Note: the PDK is modified. The flow below ran on ASAP7 with modified .lib files, in which the cells' delays, pin capacitances and power were randomly rescaled. The results are therefore not those of the original ASAP7. The other PDK files (.lef, .gds, wire RC) are unchanged.

==> config.mk <==
export PLATFORM = asap7
export DESIGN_NAME = mem_access
export DESIGN_NICKNAME = d
export VERILOG_FILES = /design/src/rtl/riscv_pkg.sv /design/src/rtl/mem_load_align.sv /design/src/rtl/mem_access.sv
export SDC_FILE = /design/constraint.sdc
export NUM_CORES = 1
export LEC_CHECK = 0
export ABC_AREA = 0
export BC_NLDM_LIB_FILES = /design/modified/asap7sc7p5t_AO_RVT_FF_nldm_211120.lib /design/modified/asap7sc7p5t_INVBUF_RVT_FF_nldm_220122.lib /design/modified/asap7sc7p5t_OA_RVT_FF_nldm_211120.lib /design/modified/asap7sc7p5t_SIMPLE_RVT_FF_nldm_211120.lib /design/modified/asap7sc7p5t_SEQ_RVT_FF_nldm_220123.lib
export BUFFER_PORTS_ARGS = -buffer_cell BUFx2_ASAP7_75t_R
export CORE_MARGIN = 1
export CORE_UTILIZATION = 49
export CORNER = BC
export CTS_BUF_LIST = BUFx16f_ASAP7_75t_R
export DETAILED_ROUTE_END_ITERATION = 16
export HOLD_SLACK_MARGIN = 2.0
export PLACE_DENSITY = 0.9
export SYNTH_ARGS = -nofsm -noshare
export SYNTH_HDL_FRONTEND = slang
export SYNTH_SLANG_ARGS = --single-unit
==> constraint.sdc <==
# times in ps, capacitances in fF
create_clock -name clk -period 120 [get_ports clk]
set_clock_uncertainty 15 [all_clocks]
set_input_delay 24 -clock clk [delete_from_list [all_inputs] [get_ports clk]]
set_output_delay 24 -clock clk [all_outputs]
set_load 0.5 [all_outputs]
==> src/rtl/riscv_pkg.sv <==
// Shared definitions for the in-order RISC-V pipeline: load/store width codes,
// the bubble instruction word and the memory-stage FSM encoding.
package riscv_pkg;

    localparam logic [2:0] F3_B  = 3'b000;
    localparam logic [2:0] F3_H  = 3'b001;
    localparam logic [2:0] F3_W  = 3'b010;
    localparam logic [2:0] F3_BU = 3'b100;
    localparam logic [2:0] F3_HU = 3'b101;

    // addi x0, x0, 0
    localparam logic [31:0] NOP_INSTR = 32'h0000_0013;

    typedef enum logic {
        IDLE   = 1'b0,
        ACCESS = 1'b1
    } state_e;

endpackage

==> src/rtl/mem_load_align.sv <==
// Picks the addressed lane out of a 32-bit read word and sign/zero-extends it
// according to the load width; unknown widths fall back to a full word.
module mem_load_align
    import riscv_pkg::*;
(
    input  logic [31:0] rdata_i,
    input  logic [1:0]  offset_i,
    input  logic [2:0]  funct3_i,
    output logic [31:0] value_o
);

    logic [31:0] shifted;

    assign shifted = rdata_i >> {offset_i, 3'b000};

    always_comb begin
        value_o = rdata_i;
        case (funct3_i)
            F3_B:    value_o = {{24{shifted[7]}},  shifted[7:0]};
            F3_H:    value_o = {{16{shifted[15]}}, shifted[15:0]};
            F3_BU:   value_o = {24'h0, shifted[7:0]};
            F3_HU:   value_o = {16'h0, shifted[15:0]};
            default: value_o = rdata_i;
        endcase
    end

endmodule

==> src/rtl/mem_access.sv <==
// Memory stage: registers ALU results through to write_back and runs a
// req/ack data-memory access for loads and stores, stalling upstream meanwhile.
module mem_access
    import riscv_pkg::*;
(
    input  logic        clk,
    input  logic        rst,
    input  logic        ex_valid,
    input  logic [31:0] ex_instr,
    input  logic [31:0] ex_pc,
    input  logic [4:0]  ex_dstreg_num,
    input  logic [5:0]  ex_alucode,
    input  logic [31:0] ex_alu_result,
    input  logic [31:0] ex_store_value,
    input  logic        ex_reg_we,
    input  logic        ex_is_load,
    input  logic        ex_is_store,
    output logic        mem_stall,
    output logic        dmem_req,
    output logic        dmem_we,
    output logic [31:0] dmem_addr,
    output logic [31:0] dmem_wdata,
    output logic [3:0]  dmem_be,
    input  logic [31:0] dmem_rdata,
    input  logic        dmem_ack,
    output logic [31:0] mem_instr,
    output logic [31:0] mem_pc,
    output logic [4:0]  mem_dstreg_num,
    output logic [5:0]  mem_alucode,
    output logic [31:0] mem_alu_result,
    output logic        mem_reg_we,
    output logic        mem_is_load,
    output logic [31:0] mem_load_value,
    output logic        mem_misaligned
);

    state_e      state_q, state_d;
    logic        dreq_q, dreq_d, dwe_q, dwe_d;
    logic [31:0] daddr_q, daddr_d, dwdata_q, dwdata_d;
    logic [3:0]  dbe_q, dbe_d;

    logic [31:0] cap_instr_q, cap_instr_d, cap_pc_q, cap_pc_d, cap_alu_q, cap_alu_d;
    logic [4:0]  cap_rd_q, cap_rd_d;
    logic [5:0]  cap_alucode_q, cap_alucode_d;
    logic        cap_reg_we_q, cap_reg_we_d, cap_is_load_q, cap_is_load_d;

    logic [31:0] m_instr_q, m_instr_d, m_pc_q, m_pc_d, m_alu_q, m_alu_d, m_lv_q, m_lv_d;
    logic [4:0]  m_rd_q, m_rd_d;
    logic [5:0]  m_alucode_q, m_alucode_d;
    logic        m_reg_we_q, m_reg_we_d, m_is_load_q, m_is_load_d, m_mis_q, m_mis_d;

    logic [2:0]  ex_f3;
    logic [1:0]  ex_off;
    logic        ex_ls, ex_mis;
    logic [3:0]  st_be;
    logic [31:0] st_wdata;
    logic [31:0] ld_value;

    assign ex_f3  = ex_instr[14:12];
    assign ex_off = ex_alu_result[1:0];
    assign ex_ls  = ex_is_load | ex_is_store;
    // Width comes from funct3[1:0]: 00 byte, 01 half, anything else a word.
    assign ex_mis = ((ex_f3[1:0] == 2'b01) && ex_off[0]) ||
                    (ex_f3[1] && (ex_off != 2'b00));

    always_comb begin
        st_be    = 4'hF;
        st_wdata = ex_store_value;
        case (ex_f3[1:0])
            2'b00: begin
                st_be    = 4'b0001 << ex_off;
                st_wdata = {4{ex_store_value[7:0]}};
            end
            2'b01: begin
                st_be    = 4'b0011 << ex_off;
                st_wdata = {2{ex_store_value[15:0]}};
            end
            default: begin
                st_be    = 4'hF;
                st_wdata = ex_store_value;
            end
        endcase
    end

    mem_load_align u_load_align (
        .rdata_i  (dmem_rdata),
        .offset_i (cap_alu_q[1:0]),
        .funct3_i (cap_instr_q[14:12]),
        .value_o  (ld_value)
    );

    always_comb begin
        state_d       = state_q;
        dreq_d        = dreq_q;
        dwe_d         = dwe_q;
        daddr_d       = daddr_q;
        dwdata_d      = dwdata_q;
        dbe_d         = dbe_q;
        cap_instr_d   = cap_instr_q;
        cap_pc_d      = cap_pc_q;
        cap_alu_d     = cap_alu_q;
        cap_rd_d      = cap_rd_q;
        cap_alucode_d = cap_alucode_q;
        cap_reg_we_d  = cap_reg_we_q;
        cap_is_load_d = cap_is_load_q;
        m_instr_d     = NOP_INSTR;
        m_pc_d        = 32'h0;
        m_alu_d       = 32'h0;
        m_lv_d        = 32'h0;
        m_rd_d        = 5'h0;
        m_alucode_d   = 6'h0;
        m_reg_we_d    = 1'b0;
        m_is_load_d   = 1'b0;
        m_mis_d       = 1'b0;

        case (state_q)
            IDLE: begin
                if (ex_valid && !(ex_ls && !ex_mis)) begin
                    m_instr_d   = ex_instr;
                    m_pc_d      = ex_pc;
                    m_alu_d     = ex_alu_result;
                    m_rd_d      = ex_dstreg_num;
                    m_alucode_d = ex_alucode;
                    m_reg_we_d  = ex_ls ? 1'b0 : ex_reg_we;
                    m_is_load_d = ex_ls ? 1'b0 : ex_is_load;
                    m_mis_d     = ex_ls;
                end else if (ex_valid) begin
                    cap_instr_d   = ex_instr;
                    cap_pc_d      = ex_pc;
                    cap_alu_d     = ex_alu_result;
                    cap_rd_d      = ex_dstreg_num;
                    cap_alucode_d = ex_alucode;
                    cap_reg_we_d  = ex_reg_we;
                    cap_is_load_d = ex_is_load;
                    dreq_d        = 1'b1;
                    dwe_d         = ex_is_store;
                    daddr_d       = {ex_alu_result[31:2], 2'b00};
                    dbe_d         = ex_is_store ? st_be : 4'h0;
                    dwdata_d      = ex_is_store ? st_wdata : 32'h0;
                    state_d       = ACCESS;
                end
            end
            ACCESS: begin
                if (dmem_ack) begin
                    m_instr_d   = cap_instr_q;
                    m_pc_d      = cap_pc_q;
                    m_alu_d     = cap_alu_q;
                    m_rd_d      = cap_rd_q;
                    m_alucode_d = cap_alucode_q;
                    // dwe_q still marks a store for the whole access
                    m_reg_we_d  = cap_reg_we_q & ~dwe_q;
                    m_is_load_d = cap_is_load_q;
                    m_lv_d      = cap_is_load_q ? ld_value : 32'h0;
                    dreq_d      = 1'b0;
                    dwe_d       = 1'b0;
                    state_d     = IDLE;
                end
            end
            default: state_d = IDLE;
        endcase
    end

    always_ff @(posedge clk or negedge rst) begin
        if (!rst) begin
            state_q       <= IDLE;
            dreq_q        <= 1'b0;
            dwe_q         <= 1'b0;
            daddr_q       <= 32'h0;
            dwdata_q      <= 32'h0;
            dbe_q         <= 4'h0;
            cap_instr_q   <= NOP_INSTR;
            cap_pc_q      <= 32'h0;
            cap_alu_q     <= 32'h0;
            cap_rd_q      <= 5'h0;
            cap_alucode_q <= 6'h0;
            cap_reg_we_q  <= 1'b0;
            cap_is_load_q <= 1'b0;
            m_instr_q     <= NOP_INSTR;
            m_pc_q        <= 32'h0;
            m_alu_q       <= 32'h0;
            m_lv_q        <= 32'h0;
            m_rd_q        <= 5'h0;
            m_alucode_q   <= 6'h0;
            m_reg_we_q    <= 1'b0;
            m_is_load_q   <= 1'b0;
            m_mis_q       <= 1'b0;
        end else begin
            state_q       <= state_d;
            dreq_q        <= dreq_d;
            dwe_q         <= dwe_d;
            daddr_q       <= daddr_d;
            dwdata_q      <= dwdata_d;
            dbe_q         <= dbe_d;
            cap_instr_q   <= cap_instr_d;
            cap_pc_q      <= cap_pc_d;
            cap_alu_q     <= cap_alu_d;
            cap_rd_q      <= cap_rd_d;
            cap_alucode_q <= cap_alucode_d;
            cap_reg_we_q  <= cap_reg_we_d;
            cap_is_load_q <= cap_is_load_d;
            m_instr_q     <= m_instr_d;
            m_pc_q        <= m_pc_d;
            m_alu_q       <= m_alu_d;
            m_lv_q        <= m_lv_d;
            m_rd_q        <= m_rd_d;
            m_alucode_q   <= m_alucode_d;
            m_reg_we_q    <= m_reg_we_d;
            m_is_load_q   <= m_is_load_d;
            m_mis_q       <= m_mis_d;
        end
    end

    assign mem_stall      = (state_q == ACCESS);
    assign dmem_req       = dreq_q;
    assign dmem_we        = dwe_q;
    assign dmem_addr      = daddr_q;
    assign dmem_wdata     = dwdata_q;
    assign dmem_be        = dbe_q;
    assign mem_instr      = m_instr_q;
    assign mem_pc         = m_pc_q;
    assign mem_dstreg_num = m_rd_q;
    assign mem_alucode    = m_alucode_q;
    assign mem_alu_result = m_alu_q;
    assign mem_reg_we     = m_reg_we_q;
    assign mem_is_load    = m_is_load_q;
    assign mem_load_value = m_lv_q;
    assign mem_misaligned = m_mis_q;

endmodule

==> asap7_excerpts/config.mk <==
# Some lines of asap7/config.mk
# A value set with ?= is a default, which the design's own settings replace.
export DONT_USE_CELLS          = *x1p*_ASAP7* *xp*_ASAP7*
export DONT_USE_CELLS          += SDF* ICG*
export IO_PLACER_H             ?= M4
export IO_PLACER_V             ?= M5
export PLACE_DENSITY ?= 0.60
export MIN_ROUTING_LAYER       ?= M2
export MIN_CLK_ROUTING_LAYER   ?= M4
export MAX_ROUTING_LAYER       ?= M7
==> asap7_excerpts/tech.lef <==
# Some lines of asap7/lef/asap7_tech_1x_201209.lef
LAYER M2
  TYPE ROUTING ;
  DIRECTION HORIZONTAL ;
  WIDTH 0.018 ;
  PITCH 0.045 0.036 ;
END M2
LAYER M3
  TYPE ROUTING ;
  DIRECTION VERTICAL ;
  PITCH 0.036 ;
  WIDTH 0.018 ;
END M3
LAYER M4
  TYPE ROUTING ;
  DIRECTION HORIZONTAL ;
  PITCH 0.048 ;
  WIDTH 0.024 ;
END M4
LAYER M5
  TYPE ROUTING ;
  DIRECTION VERTICAL ;
  PITCH 0.048 ;
  WIDTH 0.024 ;
END M5
LAYER M6
  TYPE ROUTING ;
  DIRECTION HORIZONTAL ;
  PITCH 0.064 ;
  WIDTH 0.032 ;
END M6
LAYER M7
  TYPE ROUTING ;
  DIRECTION VERTICAL ;
  PITCH 0.064 ;
  WIDTH 0.032 ;
  TYPE ROUTING ;
  DIRECTION VERTICAL ;
END M7
# Some lines of asap7/lef/asap7sc7p5t_28_R_1x_220121a.lef
SITE asap7sc7p5t
  CLASS CORE ;
  SIZE 0.054 BY 0.270 ;
END asap7sc7p5t
==> asap7_excerpts/setRC.tcl <==
# Some lines of asap7/setRC.tcl
# Resistance in kohm and capacitance in fF, per um of wire. Final timing uses extracted values instead.
set_layer_rc -layer M2 -resistance 4.62311E-02 -capacitance 1.84542E-01
set_layer_rc -layer M3 -resistance 3.63251E-02 -capacitance 1.53955E-01
set_layer_rc -layer M4 -resistance 2.03083E-02 -capacitance 1.89434E-01
set_layer_rc -layer M5 -resistance 1.93005E-02 -capacitance 1.71593E-01
set_layer_rc -layer M6 -resistance 1.18619E-02 -capacitance 1.76146E-01
set_layer_rc -layer M7 -resistance 1.25311E-02 -capacitance 1.47030E-01
set_wire_rc -signal -resistance 3.23151E-02 -capacitance 1.73323E-01
set_wire_rc -clock -resistance 5.13971E-02 -capacitance 1.44549E-01
==> asap7_excerpts/modified/cells.lib <==
/* modified .lib (not the original values) */
/* An excerpt, not the whole library; the values are the modified ones that the flow read. It holds,
   for a selection of cell families, the type with the most instances after synthesis of the first
   run. Some cells of the worst setup path after synthesis of the first run are included. Delay
   tables are given for some arcs of that path, cut to the rows and columns near its slews and
   loads. Where several tables fit an arc's edges, the slowest sets its delay; tables that set no
   delay on this path are left out. Further tables are examples, with their first few index points
   only. All files have the units and conditions of the first. Other cells, attributes and tables
   are omitted. */
/* /design/modified/asap7sc7p5t_AO_RVT_FF_nldm_211120.lib (modified) */
library (asap7sc7p5t_AO_RVT_FF_nldm_211120) {
  delay_model : table_lookup;
  capacitive_load_unit (1,ff);
  leakage_power_unit : "1pW";
  time_unit : "1ps";
  voltage_unit : "1V";
  nom_voltage : 0.77;
  lu_table_template (delay_template_7x7_x1) {
    variable_1 : input_net_transition;
    variable_2 : total_output_net_capacitance;
  }
  power_lut_template (power_template_7x7_x1) {
    variable_1 : input_transition_time;
    variable_2 : total_output_net_capacitance;
  }
  cell (AO21x1_ASAP7_75t_R) {
    area : 0.08748;
    leakage_power () {
      value : 41.0076;
    }
    pin (Y) {
      direction : output;
      function : "(A1 * A2) + (B)";
      timing () {
        related_pin : "A2";
        timing_sense : positive_unate;
        timing_type : combinational;
        cell_rise (delay_template_7x7_x1) {
          index_1 ("5, 10, 20");
          index_2 ("0.72, 1.44, 2.88");
          values ( \
            "10.408, 12.3152, 15.7314", \
            "11.5693, 13.4739, 16.8935", \
            "13.3924, 15.3435, 18.7873" \
          );
        }
      }
      internal_power () {
        related_pin : "B";
        when : "(!A1 * !A2)";
        rise_power (power_template_7x7_x1) {
          index_1 ("5, 10");
          index_2 ("0.72, 1.44");
          values ( \
            "0.185599, 0.19433", \
            "0.176687, 0.183872" \
          );
        }
      }
    }
    pin (A1) {
      direction : input;
      capacitance : 0.551807;
    }
    pin (A2) {
      direction : input;
      capacitance : 0.564414;
    }
    pin (B) {
      direction : input;
      capacitance : 0.564672;
    }
  }
  cell (AO32x1_ASAP7_75t_R) {
    area : 0.11664;
    pin (Y) {
      direction : output;
      function : "(A1 * A2 * A3) + (B1 * B2)";
      timing () {
        related_pin : "B2";
        timing_sense : positive_unate;
        timing_type : combinational;
        when : "(A1 * A2 * !A3 * B1)";
        cell_rise (delay_template_7x7_x1) {
          index_1 ("10, 20");
          index_2 ("0.72, 1.44, 2.88");
          values ( \
            "14.7711, 17.1008, 21.0001", \
            "16.2536, 18.5892, 22.4916" \
          );
        }
      }
    }
    pin (A1) {
      direction : input;
      capacitance : 0.49478;
    }
    pin (A2) {
      direction : input;
      capacitance : 0.418066;
    }
    pin (A3) {
      direction : input;
      capacitance : 0.460529;
    }
    pin (B1) {
      direction : input;
      capacitance : 0.432459;
    }
    pin (B2) {
      direction : input;
      capacitance : 0.394349;
    }
  }
}
/* /design/modified/asap7sc7p5t_INVBUF_RVT_FF_nldm_220122.lib (modified) */
library (asap7sc7p5t_INVBUF_RVT_FF_nldm_211120) {
  lu_table_template (delay_template_7x7_x1) {
    variable_1 : input_net_transition;
    variable_2 : total_output_net_capacitance;
  }
  cell (BUFx2_ASAP7_75t_R) {
    area : 0.0729;
    leakage_power () {
      value : 46.9684;
    }
    pin (Y) {
      direction : output;
      function : "A";
      timing () {
        related_pin : "A";
        timing_sense : positive_unate;
        timing_type : combinational;
        cell_rise (delay_template_7x7_x1) {
          index_1 ("5, 10");
          index_2 ("5.76, 11.52");
          values ( \
            "11.1632, 15.664", \
            "12.0556, 16.5556" \
          );
        }
      }
    }
    pin (A) {
      direction : input;
      capacitance : 0.594353;
    }
  }
  cell (BUFx3_ASAP7_75t_R) {
    area : 0.08748;
    pin (Y) {
      direction : output;
      function : "A";
      timing () {
        related_pin : "A";
        timing_sense : positive_unate;
        timing_type : combinational;
        cell_rise (delay_template_7x7_x1) {
          index_1 ("5, 10, 20, 40");
          index_2 ("1.44, 2.88, 5.76");
          values ( \
            "6.72748, 7.69701, 9.37773", \
            "7.61412, 8.57101, 10.2454", \
            "9.17879, 10.1471, 11.8288", \
            "11.2503, 12.2545, 13.9551" \
          );
        }
      }
    }
    pin (A) {
      direction : input;
      capacitance : 0.714318;
    }
  }
  cell (INVx1_ASAP7_75t_R) {
    area : 0.04374;
    leakage_power () {
      value : 23.8098;
    }
    pin (Y) {
      direction : output;
      function : "!A";
      timing () {
        related_pin : "A";
        timing_sense : negative_unate;
        timing_type : combinational;
        cell_rise (delay_template_7x7_x1) {
          index_1 ("5, 10");
          index_2 ("0.72, 1.44");
          values ( \
            "3.29476, 4.54755", \
            "4.23236, 5.61434" \
          );
        }
      }
    }
    pin (A) {
      direction : input;
      capacitance : 0.670042;
    }
  }
}
/* /design/modified/asap7sc7p5t_OA_RVT_FF_nldm_211120.lib (modified) */
library (asap7sc7p5t_OA_RVT_FF_nldm_211120) {
  lu_table_template (delay_template_7x7_x1) {
    variable_1 : input_net_transition;
    variable_2 : total_output_net_capacitance;
  }
  cell (OA21x2_ASAP7_75t_R) {
    area : 0.10206;
    leakage_power () {
      value : 49.7251;
    }
    pin (Y) {
      direction : output;
      function : "(A1 * B) + (A2 * B)";
      timing () {
        related_pin : "A1";
        timing_sense : positive_unate;
        timing_type : combinational;
        cell_rise (delay_template_7x7_x1) {
          index_1 ("5, 10, 20");
          index_2 ("1.44, 2.88");
          values ( \
            "9.46806, 11", \
            "10.3528, 11.885", \
            "12.049, 13.5655" \
          );
        }
      }
    }
    pin (A1) {
      direction : input;
      capacitance : 0.729661;
    }
    pin (A2) {
      direction : input;
      capacitance : 0.765218;
    }
    pin (B) {
      direction : input;
      capacitance : 0.750859;
    }
  }
}
/* /design/modified/asap7sc7p5t_SIMPLE_RVT_FF_nldm_211120.lib (modified) */
library (asap7sc7p5t_SIMPLE_RVT_FF_nldm_250407) {
  lu_table_template (delay_template_7x7) {
    variable_1 : input_net_transition;
    variable_2 : total_output_net_capacitance;
  }
  power_lut_template (power_template_7x7) {
    variable_1 : input_transition_time;
    variable_2 : total_output_net_capacitance;
  }
  cell (AND2x2_ASAP7_75t_R) {
    area : 0.08748;
    cell_leakage_power : 42.0392;
    leakage_power () {
      value : 42.0392;
    }
    pin (Y) {
      direction : output;
      function : "(A * B)";
      internal_power () {
        related_pin : "B";
        rise_power (power_template_7x7) {
          index_1 ("5, 10, 20");
          index_2 ("1.44, 2.88");
          values ( \
            "0.87776, 0.907072", \
            "0.864488, 0.890109", \
            "0.847785, 0.863632" \
          );
        }
      }
    }
    pin (A) {
      direction : input;
      capacitance : 0.62208;
    }
    pin (B) {
      direction : input;
      capacitance : 0.634712;
    }
  }
  cell (AND3x1_ASAP7_75t_R) {
    area : 0.08748;
    pin (Y) {
      direction : output;
      function : "(A * B * C)";
      timing () {
        related_pin : "C";
        timing_sense : positive_unate;
        timing_type : combinational;
        cell_rise (delay_template_7x7) {
          index_1 ("5, 10");
          index_2 ("1.44, 2.88, 5.76");
          values ( \
            "10.0671, 12.3377, 16.4173", \
            "10.4062, 12.678, 16.7538" \
          );
        }
      }
    }
    pin (A) {
      direction : input;
      capacitance : 0.718654;
    }
    pin (B) {
      direction : input;
      capacitance : 0.673692;
    }
    pin (C) {
      direction : input;
      capacitance : 0.709959;
    }
  }
  cell (NAND2x1_ASAP7_75t_R) {
    area : 0.08748;
    cell_leakage_power : 43.8137;
    leakage_power () {
      value : 43.8137;
    }
    pin (Y) {
      direction : output;
      function : "(!A) + (!B)";
      timing () {
        related_pin : "A";
        timing_sense : negative_unate;
        timing_type : combinational;
        cell_rise (delay_template_7x7) {
          index_1 ("5, 10");
          index_2 ("0.72, 1.44");
          values ( \
            "5.04071, 6.34218", \
            "6.10609, 7.41533" \
          );
        }
      }
    }
    pin (A) {
      direction : input;
      capacitance : 0.927923;
    }
    pin (B) {
      direction : input;
      capacitance : 0.929273;
    }
  }
  cell (NOR2x1_ASAP7_75t_R) {
    area : 0.08748;
    cell_leakage_power : 33.4872;
    leakage_power () {
      value : 33.4872;
    }
    pin (Y) {
      direction : output;
      function : "(!A * !B)";
      timing () {
        related_pin : "A";
        timing_sense : negative_unate;
        timing_type : combinational;
        cell_rise (delay_template_7x7) {
          index_1 ("5, 10, 20");
          index_2 ("0.72, 1.44, 2.88");
          values ( \
            "4.25595, 5.44087, 7.75843", \
            "5.02041, 6.24315, 8.57231", \
            "6.00528, 7.46313, 10.0512" \
          );
        }
      }
    }
    pin (A) {
      direction : input;
      capacitance : 1.00228;
    }
    pin (B) {
      direction : input;
      capacitance : 1.01585;
    }
  }
  cell (OR4x1_ASAP7_75t_R) {
    area : 0.10206;
    cell_leakage_power : 45.0715;
    leakage_power () {
      value : 45.0715;
    }
    pin (Y) {
      direction : output;
      function : "(A) + (B) + (C) + (D)";
      timing () {
        related_pin : "A";
        timing_sense : positive_unate;
        timing_type : combinational;
        cell_rise (delay_template_7x7) {
          index_1 ("5, 10, 20");
          index_2 ("0.72, 1.44");
          values ( \
            "6.34353, 7.6533", \
            "7.24991, 8.56126", \
            "8.49933, 9.83682" \
          );
        }
      }
    }
    pin (A) {
      direction : input;
      capacitance : 0.689777;
    }
    pin (B) {
      direction : input;
      capacitance : 0.644327;
    }
    pin (C) {
      direction : input;
      capacitance : 0.642951;
    }
    pin (D) {
      direction : input;
      capacitance : 0.661965;
    }
  }
  cell (TIEHIx1_ASAP7_75t_R) {
    area : 0.04374;
    cell_leakage_power : 0.397829;
    leakage_power () {
      value : 0.397829;
    }
    pin (H) {
      direction : output;
      function : "1";
    }
  }
}
/* /design/modified/asap7sc7p5t_SEQ_RVT_FF_nldm_220123.lib (modified) */
library (asap7sc7p5t_SEQ_RVT_FF_nldm_220123) {
  lu_table_template (delay_template_7x7) {
    variable_1 : input_net_transition;
    variable_2 : total_output_net_capacitance;
  }
  power_lut_template (passive_power_template_7x1) {
    variable_1 : input_transition_time;
  }
  cell (DFFASRHQNx1_ASAP7_75t_R) {
    area : 0.37908;
    leakage_power () {
      value : 87.7087;
    }
    pin (QN) {
      direction : output;
      function : "IQN";
      timing () {
        related_pin : "CLK";
        timing_sense : non_unate;
        timing_type : rising_edge;
        cell_rise (delay_template_7x7) {
          index_1 ("5, 10");
          index_2 ("0.72, 1.44");
          values ( \
            "19.9497, 21.8569", \
            "20.7679, 22.6805" \
          );
        }
      }
    }
    pin (CLK) {
      direction : input;
      capacitance : 0.508184;
      internal_power () {
        when : "(!D * !RESETN * !SETN * !QN)";
        rise_power (passive_power_template_7x1) {
          index_1 ("5, 10");
          values ( \
            "0.39471, 0.388999" \
          );
        }
      }
    }
    pin (D) {
      direction : input;
      capacitance : 0.629663;
    }
    pin (RESETN) {
      direction : input;
      capacitance : 0.810938;
    }
    pin (SETN) {
      direction : input;
      capacitance : 1.1761;
    }
    ff (IQN,IQNN) {
      clear : "!SETN";
      clocked_on : "CLK";
      next_state : "!D";
      preset : "!RESETN";
    }
  }
}
(results with the modified .lib)
# After elaboration in Yosys (flattened, before gate mapping)
# Index checks and enable logic that the tools add are counted.
# totals
regBits	320
elab_cells	93
out_inout_bits	213
in_bits	178
# classes
shift	3
bitwise	5
eq_ne	7
reduce_logical	12
muxes	44
# ops
op	n
2-to-1 mux 32 bit	10
case mux 32 bit (2 select lines)	4
case mux 32 bit (4 select lines)	1
right shift 32 x 5 -> 16 bit	1
2-to-1 mux 1 bit	16
2-to-1 mux 6 bit	2
case mux 6 bit (2 select lines)	1
2-to-1 mux 5 bit	2
case mux 1 bit (2 select lines)	5
case mux 5 bit (2 select lines)	1
case mux 4 bit (2 select lines)	1
equality test 3 bit (second input constant)	2
inequality test 2 bit (second input constant)	3
AND reduction 3 bit	2
logical AND 1 bit	4
2-to-1 mux 4 bit	1
left shift 1 x 2 -> 4 bit (first input constant)	1
left shift 2 x 2 -> 4 bit (first input constant)	1
equality test 3 x 1 -> 1 bit (second input constant)	1
logical NOT 3 bit	1
inverter 1 bit	3
equality test 2 x 1 -> 1 bit (second input constant)	1
logical NOT 1 bit	2
logical NOT 2 bit	1
other kinds (4)	4

# Longest topological paths before layout
# Gate-level depths: netlist of the first run.
# logic_depth
ltp_word	9
ltp_mapped	8
depth_no_buf	4

# Hierarchy
# Synthesis of the first run repeated with hierarchy kept, for this count alone.
# hier_totals
cells_unflattened	1313
area_unflattened_um2	194.658
# by_module_without_submodules
mod	area_per_inst_um2	n_inst	seq_area_each_um2	cells_each
mem_access	182.396	1	109.933	1214
mem_load_align	12.262	1	0.000	99

# Worst setup path after synthesis of the first run
# Ideal clock, no wire load.
# synth_path
kind	input -> register
startpoint	input ex_instr[13]
endpoint	register m_instr_q[25] (netlist: mem_instr[25])
required_time_ps	97.0
path_slack_ps	-15.0
t_arrival_ps	112.0
cell_stages	7
setup_ps	8.0
path_buffers	3
path_cell_list	BUFx3 -> AO21x1 -> AO21x1 -> AND3x1 -> BUFx3 -> BUFx2 -> AO32x1
# synth_via
elab_chain_cells	9
word_cells_on_any_way	10
cone_classes	eq/ne: 1; mux: 2; reduce/logical: 7
# synth_rtl
element	line_no	rtl
start, declared	mem_access.sv:9	input logic [31:0] ex_instr,
equality test 2 x 1 -> 1 bit	mem_access.sv:63	assign ex_mis = ((ex_f3[1:0] == 2'b01) && ex_off[0]) ||
logical AND 1 bit	mem_access.sv:63	
logical OR 1 bit (*)	mem_access.sv:63	
logical NOT 1 bit (*)	mem_access.sv:118	if (ex_valid && !(ex_ls && !ex_mis)) begin
logical AND 1 bit (*)	mem_access.sv:118	
logical NOT 1 bit (*)	mem_access.sv:118	
logical AND 1 bit (*)	mem_access.sv:118	
2-to-1 mux 32 bit (*)	mem_access.sv:118	
case mux 32 bit (2 select lines) (*)	mem_access.sv:116	case (state_q)
net m_instr_d[25]	mem_access.sv:47	logic [31:0] m_instr_q, m_instr_d, m_pc_q, m_pc_d, m_alu_q, m_alu_d, m_lv_q, m_lv_d;
end signal, assigned	mem_access.sv:201	m_instr_q <= m_instr_d;
end, declared	mem_access.sv:47	
# The timed path passes the listed nets; every way through them passes the cells marked *.
# A chain may end at the register's enable or synchronous reset.

# Final worst setup path of the first run
# layout_path
startpoint	register cap_alu_q[1]
endpoint	register m_lv_q[20] (netlist: mem_load_value[20])
# layout_via
elab_chain_cells	5
# layout_rtl
element	line_no	rtl
start, declared	mem_access.sv:42	logic [31:0] cap_instr_q, cap_instr_d, cap_pc_q, cap_pc_d, cap_alu_q, cap_alu_d;
start signal, assigned	mem_access.sv:196	cap_alu_q <= cap_alu_d;
right shift 32 x 5 -> 16 bit	mem_load_align.sv:14	assign shifted = rdata_i >> {offset_i, 3'b000};
case mux 32 bit (4 select lines)	mem_load_align.sv:18	case (funct3_i)
2-to-1 mux 32 bit	mem_access.sv:153	m_lv_d = cap_is_load_q ? ld_value : 32'h0;
2-to-1 mux 32 bit	mem_access.sv:144	if (dmem_ack) begin
2-to-1 mux 32 bit	mem_access.sv:116	
net m_lv_d[20]	mem_access.sv:47	
end signal, assigned	mem_access.sv:204	m_lv_q <= m_lv_d;
end, declared	mem_access.sv:47	
# The timed path passes the listed nets, and every way through them passes these cells.

# Cells and area after synthesis of the first run, for the excerpt's cell types
# synth_cell_usage
cell_type	n	total_area_um2
INVx1	302	13.209
DFFASRHQNx1	290	109.933
AO21x1	164	14.347
AND2x2	161	14.084
AO32x1	114	13.297
BUFx2	113	8.238
AND3x1	31	2.712
OA21x2	25	2.552
NOR2x1	13	1.137
BUFx3	12	1.050
NAND2x1	10	0.875
OR4x1	8	0.816
TIEHIx1	1	0.044
types not in the excerpt (12)	73	11.562
total	1317	193.856

# Slew, load and delay along the worst setup path after synthesis of the first run
# Ideal clock, no wire load.
# synth_launch
kind	input -> register
input_arrival_ps	24.0
# synth_arcs
cell_type	pins	edges	in_slew_ps	fanout	load_fF	cell_delay_ps
BUFx3	A->Y	rise->rise	0.0	8	5.42	8.3
AO21x1	A2->Y	rise->rise	8.1	3	1.92	14.2
AO21x1	A2->Y	rise->rise	12.2	1	0.71	11.9
AND3x1	C->Y	rise->rise	6.5	9	5.47	16.1
BUFx3	A->Y	rise->rise	18.4	10	4.53	10.9
BUFx2	A->Y	rise->rise	7.3	10	6.06	11.8
AO32x1	B2->Y	rise->rise	12.1	1	0.63	14.8
# synth_path_end
t_arrival_ps	112.0
required_time_ps	97.0
path_slack_ps	-15.0

(results with the modified .lib)
==> reports/summary.md, run 1 <==
The worst slack at placement is -14.05 ps, and the total number of yosys warnings is 1. Across every metal layer, demand over resource in global routing totals 15.06%. The count of input and output buffers was 388; the number of max-slew violations in the final report was 0. During I/O placement, the number of pins put on the boundary was 391. The critical path class was register to register.

Together, buffers and inverters on the worst path number 2. The run gives 1 as the maximum level of the CTS H-tree. The library cell occupying the most area in the post-synthesis netlist was DFFASRHQNx1. The worst IR drop on VDD was 15.72 mV. In this run the cell area of the synthesized design comes to 193.9 um^2. Summing the sequential cell areas from Yosys gives 56.71% of the chip area.

In this run the standard cell core region covers 390.6 um^2. The async set or reset register ratio after synthesis is 100.0%, and the final hold violation count is 0. Of the cells placed in the final design, the portion with a size suffix greater than 1 is 49.35%. Count of mapped cells out of synthesis: 1317. The area share of the largest cell type after synthesis is 56.71%, and the area added between synthesis and finish is 46.01%.

In this run, the number of DRC markers left after iteration 0 of detailed routing was 542. The number of cells on the worst reg-to-reg path is 6. The run gives 0 as the number of remaining DRC errors. Ranked by instance count, the synthesized netlist is headed by INVx1 (302), DFFASRHQNx1 (290), AO21x1 (164), AND2x2 (161), AO32x1 (114). The final route contains 18110 vias. After legalization and detailed placement, the total HPWL measured 3.748 mm.

The largest net degree at the start of global routing is 39. The cell depth of the worst hold path works out to 4. Traced cell by cell, the critical path runs through BUFx3 -> AND2x4 -> AO21x1 -> AO32x1 -> BUFx6f -> OA31x2.

The total of max-cap violations came out at 0. STA classifies the critical path endpoint as a register. Yosys attributes the largest share of cell area to DFFASRHQNx1 (57%), AO21x1 (7.4%), AND2x2 (7.3%).

After clock tree synthesis, the clock-pin slew on the worst setup and hold paths is 10 ps. Counting buffers and inverters, the worst setup path is 6 cells deep. The area after detailed placement came out at 241.1 um^2.

The most common cell in the synthesized netlist is INVx1. The synthesized area divided by synthesized cell count was 0.1472 um^2; the initial cell density of the core was 49.63%. In this run the core area contains 73 standard-cell rows. Summed over all layers, the routed wires come to 6.283 mm. For this run, the post-layout net count is 2622. For the pin with the worst max-slew slack, the measured transition is 57.36 ps.

The summed area of non-filler cells in the final layout is 283.1 um^2, and the flop and latch count out of synthesis is 290. Summed over all layers, the global routing overflow is 0. The via count of the first global-routing pass is 17220, and the final antenna diode count is 0. The slowest stage of the critical path belongs to the cell DFFASRHQNx1. The reported leakage power came out at 70.91 nW.

TritonCTS built the clock tree. The overall die area came out at 479.2 um^2. Setup slack of the critical path after layout: -7.428 ps. The time the final worst path needs with I/O delays and setup was 127.4 ps. The final reports fail on setup timing. The global-route wire length before repair is 9.280 mm, and the vias per cell is 6.967. Counting distinct cell types in the post-synthesis netlist gives 25. The flow ran to the end, but the final reports show violations. The worst pin sits at a relative slew slack of 82.07%.

The tightest min-delay check is of the input pin to register type. The pre-antenna-repair detailed-routing pass consisted of 4 iterations. Remaining number of nets flagged by the antenna check after routing: 0.

The highest net fanout along the worst path was 16; the number of clock sinks was 290. Dividing the detail-routed wire length by the instance count gives 2.417 um. For the worst setup path, the data required time is 129 ps. In this run the deepest clock path goes through 3 buffers.

For the final weighted congestion in routability-driven placement, the log shows 0.6092. The critical path's largest stage delay is 29 ps, and the insertion delay of the later-clocked pin in the worst-skew pair is 34 ps. The cell area power density came out at 39050 nW/um^2.

At the end of the flow the core is filled with cells to 72.46%. The height of the die was 21.89 um. The width of the chip works out to 21.89 um. The data arrival time of the worst path came out at 136 ps.

Setup repair after global routing could not meet its margin everywhere. Setup violations remaining at the end of the flow were counted as 93. Counting the buffers created by CTS gives 16. For this run, the top clock speed supported by timing is 7848 MHz. The startpoint type of the worst setup path was a register.

The tree is rooted in a BUFx16f. Flip-flop cell with the highest count after synthesis: DFFASRHQNx1. The cell type group with the largest total delay on the critical path is compound AO/OA/AOI/OAI gates.

The final critical-path share of the clock period is 106.2%.
-- worst paths after layout --
kind | startpoint | to | slack [ps]
worst min-delay path | dmem_rdata[13] | mem_load_value[13] | 2
max in group asynchronous | rst | dmem_wdata[27] | 57
worst max-delay path | cap_alu_q[1] | mem_load_value[20] | -7
worst min register to register | dmem_req | dmem_req | 6
min in group asynchronous | rst | mem_load_value[31] | 3
worst max register to register | cap_alu_q[1] | mem_load_value[20] | -7
-- what timing repair did --
action | 4_1_cts | 5_1_grt
resized for setup | 4 | 19
gates cloned | 0 | 4
pin swaps | 1 | 12
hold buffers | 430 | 20
endpoints found under the hold margin | 397 | 19
endpoints found under the setup margin | 2 | 173
setup buffers | 5 | 6
-- report_power, final --
part / leakage [nW] / internal [mW] / switching (mW)
Combinational: 52.9 / 2.16 / 1.64
Clock: 3.47 / 1.43 / 1.34
Sequential: 14.5 / 4.23 / 0.254
-- registers in the layout, indices dropped and copies added, names as in the netlist --
register	flops
mem_alucode	6
cap_alu_q	32
cap_rd_q	5
cap_instr_q	32
mem_load_value	32
cap_reg_we_q	1
mem_misaligned	1
mem_alu_result	32
mem_dstreg_num	5
dmem_wdata	32
cap_pc_q	32
dmem_we	1
mem_instr	32
mem_pc	32
dmem_req	1
mem_reg_we	1
mem_stall	1
mem_is_load	1
cap_is_load_q	1
cap_alucode_q	6
dmem_be	4
-- layer usage --
layer  track usage (%)  up-vias  wire length [um]
M1                   -     6202                 -
M2               30.23     9425              1619
M3               33.35     2134              3312
M4               5.161      345              1004
M5               4.768        6               341
M6             0.01298        2                 2
M7             0.08190        -                 4
-- worst reg2reg max path, stage delays in order (launching register included) --
cell         delay [ps]
DFFASRHQNx1          29
BUFx3                11
AND2x4                7
AO21x1                8
AO32x1               16
BUFx6f                9
OA31x2               24
-- cells in the final DEF, fill, tap and decap left out, drive strengths merged, types with 9 or more instances in the layout --
cell type,instances
AND2,161
AND3,31
AO21,164
AO211,9
AO32,114
BUF,961
DFFASRHQN,290
INV,313
NAND2,10
NOR2,13
OA21,25
OA211,19
OA31,16
OAI21,11
TIEHI,290
-- per-stage QoR --
stage                     std cells  hold slack, ps  TNS [ps]  power, mW
after floorplan                1607          -4.927    -786.8      6.773
final                          2600           2.375    -208.7      11.05
after global routing           2600           1.995    -312.2      11.27
after global placement         2107           5.634     -2188      7.638
after detailed placement       2107           5.936     -2340      7.699
after CTS                      2570          -7.228    -1.995      10.86
-- kinds of logic (layout without fill, tap and decap cells) --
family | count (synthesis) | in the layout | synth area share, %
AO/OA/AOI/OAI | 371 | 371 | 21.35
buffers and inverters | 428 | 1275 | 11.64
flip-flops | 290 | 290 | 56.71
other | 2 | 292 | 0.04513
AND/OR/NAND/NOR | 226 | 226 | 10.26
-- layout make-up --
class | count | area [um^2]
clock inverters | 11 | 1.137
flip-flops and latches | 290 | 109.9
clock buffers | 17 | 5.453
repair buffers | 944 | 73.60
multi-input cells | 597 | 62.58
inverters | 303 | 13.33
well taps | 146 | 4.257
tie cells | 292 | 12.77
fillers | 1385 | 107.6
No activity file was read; power rests on OpenSTA's default activity.
==> run 2, diff against run 1 <==
- SETUP_SLACK_MARGIN: default -> 20.0
(results with the modified .lib)
==> run 2 against run 1 <==
  * The run still ends with setup timing unresolved
  * Sequential share of layout area shrank 3.6 points
  * Critical path depth increased by 4
  * Via count increased by 7.3%
  * Largest power group is now combinational logic
==> reports/summary.md, run 2 (same netlist as run 1, synthesis figures left out) <==
The remaining number of nets flagged by the antenna check after routing is 0 (unchanged). The total global routing overflow is 0 (unchanged). The summed area of non-filler cells in the final layout was 312.3 um^2 (+10%); the width of the chip was 21.89 um (unchanged). The part of the total power dissipated in the clock network is 22.7% (-2.4 points). The share of power burned in combinational logic was 39.6% (+5.2 points).

Worst reg2reg path startpoint: mem_stall. By startpoint and endpoint, the worst setup path is classified as register to register. Global routing M2 resource utilization: 34.48% (+4.2 points).

The root buffer cell is BUFx16f. The number of iterations in the first detailed-routing pass came out at 4 (unchanged). Final critical-path share of the clock period: 106.7% (+0.51 points). The run gives 0 (unchanged) as the number of max-slew violations in the final report. The run gives 1.106 mm (+10%) as the amount of wire on M4 after detailed routing. The library cell used most frequently in the layout, excluding fill and tap cells, is BUFx2. The floorplan core area is 390.6 um^2 (unchanged). The switching power of the nets was 3.452 mW (+6.8%); the proportion of layout cells with a drive suffix above 1 was 53.48% (+4.1 points). The path class of the tightest hold or removal check is input pin to register.

The height of the die was 21.89 um (unchanged); the reported leakage power was 90.22 nW (+27%). The vias per cell was 7.111 (+2.1%); the critical path's largest stage delay was 23 ps (-6 ps). Among the stages of the critical path, the cell type that occurs most often is BUFx6f. The overall power of the completed layout is 11.94 mW (+8.0%). The global-route track usage on M3 is 39.37% (+6.0 points). The total clock buffers created by CTS came out at 16 (unchanged).

Average wire length per cell after detail routing: 2.672 um (+11%). For the detailed-route via count, the log shows 19430 (+7.3%). After global routing, the most crowded layer is M3. The final hold violation count is 0 (unchanged), and the final wirelength is 7.301 mm (+16%).

For the detailed placement HPWL, the log shows 3.748 mm (about the same). The logs give 18280 (+6.2%) for the via count of the first global-routing pass and 73 (unchanged) for the row count. The final weighted congestion in routability-driven placement was 0.5955 (-2.2%); the area after detailed placement was 241.1 um^2 (about the same). The overall die area came out at 479.2 um^2 (unchanged).

In the layout the commonest cells are BUFx2 (630), BUFx3 (314), DFFASRHQNx1 (290), TIEHIx1 (290), INVx1 (266). For the count of nets after finishing, the log shows 2756 (+5.1%). The global-route wire length before repair is 10.45 mm (+13%).

The initial cell density of the core came out at 49.63% (unchanged). The highest net fanout along the worst path came out at 6 (-10). The I/O pin total was 391 (unchanged). The routed length on M3 was 3.835 mm (+16%); the peak clock frequency supported by timing was 7810 MHz (-0.48%). The run gives 17.40% (+2.3 points) as the overall fraction of global-route tracks in use.

The area added between synthesis and finish came out at 61.10%. The slowest stage of the critical path is the DFFASRHQNx1 cell. The tools report the number of remaining DRC errors as 0 (unchanged). The run gives 37.7% (-2.8 points) as the portion of total power attributed to sequential cells.

The clock edge transition at the registers on the reported setup and hold paths was 12 ps (about the same). The largest net degree at the start of global routing is 51 (+31%). The checks that failed: setup timing. The time the final worst path needs with I/O delays and setup is 128.0 ps (+0.6123 ps). The clock tree buffer depth is 3 (unchanged), and the total of max-cap violations is 0 (unchanged).

The startpoint type of the worst setup path was a register. The final antenna diode count came out at 0 (unchanged). The tools report the insertion delay of the later-clocked pin in the worst-skew pair as 32 ps (-2 ps). The logs give 1 (unchanged) for the maximum level of the CTS H-tree and -8.040 ps (-0.6123 ps) for the setup slack of the critical path after layout. The count of endpoints failing setup in the final report was 162 (+74%). The tools report the startpoint of the tightest hold check path as ex_instr[13].

The count of input and output buffers came out at 388 (unchanged). The slew at the pin with the worst max-slew slack was 83.94 ps (+26.58 ps). Setup repair after global routing could not meet its margin everywhere.

The cell area power density was 38240 nW/um^2 (-2.1%). The run gives 1.903 mm (+18%) as the sum of routed wire segments on M2. TritonCTS built the clock tree. The tools report the worst slew margin relative to its limit as 73.77% (-8.3 points). For the data arrival time of the worst path, the log shows 137 ps (about the same). The tools report the required time of the critical path as 129 ps (about the same).

For the total internal power, the log shows 8.490 mW (+8.6%). The switching share of power was 28.91% (-0.34 points). The flow ran to the end, but the final reports show violations. The signal on the critical path passes through BUFx3 -> NAND2x2 -> AOI211x1 -> BUFx3 -> BUFx6f -> BUFx12f -> BUFx6f -> BUFx6f -> AND3x1 -> AO21x1. The logs give 79.95% (+7.5 points) for the final core utilization and 4.708% (-0.45 points) for the M4 demand-to-capacity share in global routing. The critical path starts at mem_stall. The starting DRC count in detailed routing was 672 (+24%); the worst IR drop on VDD was 15.98 mV (+1.7%). The run gives -571.7 ps (-363.0 ps) as the post-route setup TNS. The worst setup path is captured at a register. The run gives 290 (unchanged) as the number of clock sinks.
## run 2: cell types whose count changed in the layout (fill, tap and decap cells not counted), moves of 35 or more
cell / before / now
BUFx2: 836 / 630
INVx2: 6 / 43
BUFx6f: 37 / 77
INVx1: 301 / 266
AND2x2: 142 / 80
AND2x4: 19 / 81
BUFx3: 62 / 314
BUFx12f: 5 / 52
## run 2: metrics by stage
step,instances,hold slack [ps],setup slack [ps]
floorplan,1607,-4.927,-8.254
global placement,2110,5.857,-12.26
detailed placement,2110,5.800,-15.62
CTS,2673,-1.509,-1.306
global route,2732,2.355,-12.56
finish,2732,4.217,-8.040
## run 2: worst max-delay path, delay by kind of cell, from the launching register on
kind                   cells  cell delay (ps)
DFF                        1               23
buffers and inverters      6               46
and+or+nand+nor            2               13
AOI/OAI and AO/OA          2               18
## run 2: final cells by class
| cell class | count | area, um^2 |
|---|---|---|
| Sequential cell | 290 | 109.9 |
| Timing Repair Buffer | 1077 | 98.74 |
| Fill cell | 1266 | 78.31 |
| Multi-Input combinational cell | 598 | 66.75 |
| Inverter | 303 | 13.87 |
| Tie cell | 292 | 12.77 |
| Clock buffer | 17 | 5.453 |
| Tap cell | 146 | 4.257 |
| Clock inverter | 9 | 0.5395 |
## run 2: timing repair
item | in CTS | in global routing
setup buffers | 54 | 37
hold buffers | 446 | 8
endpoints found under the hold margin | 448 | 8
gates resized for setup | 445 | 110
pin swaps | 66 | 156
cloned | 37 | 14
endpoints found under the setup margin | 447 | 501
## run 2: worst paths after layout
path / to / slack [ps] / cells after the start
worst max-delay path: dmem_wdata[17] / -8 / 10
worst min-delay path: mem_instr[13] / 4 / 3
worst max register to register: dmem_wdata[17] / -8 / 10
worst min register to register: mem_instr[4] / 6 / 1
max in group asynchronous: dmem_wdata[19] / 42 / 6
min in group asynchronous: cap_pc_q[24] / 9 / 5
## run 2: per-layer routing
layer	share of wire, %	vias up
M1	-	6470
M2	26	10170
M3	53	2387
M4	15	401
M5	6.1	2
M6	0	2
M7	0.068	-
## run 2: power groups by stage
stage	clock network, mW	logic, mW	registers (mW)
floorplan	0	2.34	4.48
global placement	0	3.14	4.50
detailed placement	0	3.19	4.51
CTS	2.68	4.26	4.48
global route	2.78	4.84	4.52
finish	2.71	4.72	4.51
==> run 3, diff against run 2 <==
- PLACE_DENSITY: 0.9 -> 0.81
(results with the modified .lib)
==> run 3 against run 2 <==
  * The flow still finishes with violations (setup timing)
  * Maximum frequency decreased by 2.1%
  * Via count fell by 1.8%
  * Critical endpoint is now dmem_wdata[27]
  * First-iteration DRC count decreased by 21%
  * Combinational power up 2%
  * Worst hold slack improved by 1.4 ps
==> reports/summary.md, run 3 (same netlist as run 1, synthesis figures left out) <==
The flow ran to the end, but the final reports show violations. The final reports fail on setup timing. The slew at the pin with the worst max-slew slack came out at 49.63 ps (-34.32 ps). For the data arrival time of the worst path, the log shows 140 ps (+4 ps). The largest net degree at the start of global routing came out at 35 (-31%). The run gives 2762 (+0.22%) as the count of nets after finishing.

The tools report the reported leakage power as 88.70 nW (-1.7%). The worst slew margin relative to its limit came out at 84.49% (+11 points). The cell sitting at the root of the clock tree is a BUFx16f.

The tools report the initial cell density of the core as 49.63% (unchanged). For the remaining number of nets flagged by the antenna check after routing, the log shows 0 (unchanged). The run gives 34 ps (about the same) as the insertion delay of the later-clocked pin in the worst-skew pair. The portion of total power attributed to sequential cells is 37.1% (-0.6 points).

The final weighted congestion in routability-driven placement was 0.5961 (+0.10%). The count of endpoints failing setup in the final report was 195 (+20%); the cell count after placement was 2117 (+0.33%). The final hold violation count was 0 (unchanged); the number of max-slew violations in the final report was 0 (unchanged). The startpoint type of the worst setup path is a register. The most common cell after layout, fill and taps aside is BUFx2. For the detailed placement HPWL, the log shows 3.688 mm (-1.6%). The proportion of layout cells with a drive suffix above 1 is 53.35% (-0.13 points), and the count of input and output buffers is 388 (unchanged).

The overall die area came out at 479.2 um^2 (unchanged). The width of the chip is 21.89 um (unchanged), and the overall power of the completed layout is 12.08 mW (+1.2%). The tools report the share of power burned in combinational logic as 39.8% (+0.2 points). The run gives 4 (unchanged) as the number of iterations in the first detailed-routing pass. The total of max-cap violations is 0 (unchanged), and the average wire length per cell after detail routing is 2.527 um (-5.4%). The critical path is of the register to register type.

Time the final worst path needs with I/O delays and setup: 130.8 ps (+2.769 ps). The highest net fanout along the worst path is 6 (unchanged), and the number of clock sinks is 290 (unchanged). The required time of the critical path is 129 ps (about the same), and the vias per cell is 6.966 (-2.0%).

In the layout the commonest cells are BUFx2 (626), BUFx3 (327), DFFASRHQNx1 (290), TIEHIx1 (290), INVx1 (269). The peak clock frequency supported by timing was 7645 MHz (-2.1%). The logs give 391 (unchanged) for the I/O pin total and 18050 (-1.3%) for the via count of the first global-routing pass.

STA classifies the critical path endpoint as a register. The maximum level of the CTS H-tree was 1 (unchanged); the overall fraction of global-route tracks in use was 16.04% (-1.4 points). The switching power of the nets is 3.498 mW (+1.3%). The part of the total power dissipated in the clock network came out at 23.1% (+0.4 points). The number of remaining DRC errors is 0 (unchanged), and the height of the die is 21.89 um (unchanged).

For the detailed-route via count, the log shows 19090 (-1.8%). The cell area power density came out at 38850 nW/um^2 (+1.6%). The clock tree buffer depth was 3 (unchanged). From synthesis to final layout, the design area changed by 60.44%. The setup slack of the critical path after layout was -10.81 ps (-2.769 ps). The switching share of power was 28.95% (+0.040 points). The final non-filler cell total came out at 2740 (+0.29%). The tools report the worst IR drop on VDD as 15.39 mV (-3.7%). The run gives 0 (unchanged) as the final antenna diode count. The tools report the layout filler cell count as 1289 (+1.8%). The run gives 532 (-21%) as the starting DRC count in detailed routing. The logs give 6.925 mm (-5.1%) for the final wirelength and 8.586 mW (+1.1%) for the total internal power. Setup repair after global routing could not meet its margin everywhere. Worst slack at placement: -12.33 ps (+3.289 ps). For the global-route wire length before repair, the log shows 9.830 mm (-5.9%). Class of the most critical hold timing path: input pin to register.

The row count was 73 (unchanged). The total global routing overflow is 0 (unchanged). TritonCTS built the clock tree.

The post-route setup TNS is -751.3 ps (-179.6 ps). The floorplan core area came out at 390.6 um^2 (unchanged). The clock edge transition at the registers on the reported setup and hold paths was 12 ps (about the same). The final critical-path share of the clock period works out to 109.0% (+2.3 points). The run gives 16 (unchanged) as the total clock buffers created by CTS.
## run 3: per-stage QoR
stage	cell area, um^2	hold slack, ps	util, %
finish	311.0	5.610	79.62
detailed placement	242.0	5.702	61.96
floorplan	210.5	-4.927	-
global placement	242.0	5.782	61.96
global route	311.0	3.950	79.62
CTS	298.8	2.064	76.50
## run 3: what timing repair did
item                                    in CTS  in global routing
setup buffers                               70                 43
endpoints found under the hold margin      301                  5
resized for setup                          313                182
gates cloned                                22                 12
hold buffers                               443                  5
endpoints found under the setup margin     462                501
pin swaps                                   61                143
## run 3: routing by layer
metal | global-route usage (%) | vias to the layer above | wire length, um
M3 | 35.65 | 2218 | 3658
M1 | - | 6484 | -
M5 | 5.363 | 4 | 361
M7 | 0 | - | 0
M4 | 5.145 | 366 | 1041
M6 | 0 | 0 | 2
M2 | 32.15 | 10020 | 1861
## run 3: worst max-delay path: stages, from the launching register on
cell	delay, ps
DFFASRHQNx1	24
BUFx3	8
NAND2x2	3
AO221x2	22
BUFx3	8
BUFx6f	7
BUFx6f	8
OR4x1	19
OAI21x1	4
## run 3: power groups by stage
stage	clock [mW]	sequential (mW)	combinational, mW
after detailed placement	0	4.51	3.22
after global routing	2.86	4.50	4.93
after floorplan	0	4.48	2.34
after global placement	0	4.50	3.18
final	2.79	4.49	4.81
after CTS	2.76	4.46	4.23
## run 3: final timing paths
kind | slack, ps | cells after the start | to | startpoint
min in group asynchronous | 6 | 4 | cap_alu_q[28] | rst
setup reg to reg | -11 | 8 | dmem_wdata[27] | mem_stall
hold / removal | 6 | 4 | mem_pc[16] | ex_pc[16]
max in group asynchronous | 55 | 4 | mem_load_value[27] | rst
hold reg to reg | 7 | 1 | mem_instr[0] | cap_instr_q[0]
setup / recovery | -11 | 8 | dmem_wdata[27] | mem_stall
## run 3: area by class of cell
| cell class | instances | area [um^2] | share of cell area [%] |
|---|---|---|---|
| multi-input combinational | 598 | 65.42 | 21.03 |
| sequential | 290 | 109.9 | 35.35 |
| clock buffer | 17 | 5.453 | 1.753 |
| clock inverter | 11 | 1.035 | 0.3328 |
| inverter | 303 | 13.82 | 4.444 |
| timing repair buffer | 1083 | 98.33 | 31.61 |
| tie | 292 | 12.77 | 4.107 |
| tap | 146 | 4.257 | 1.369 |
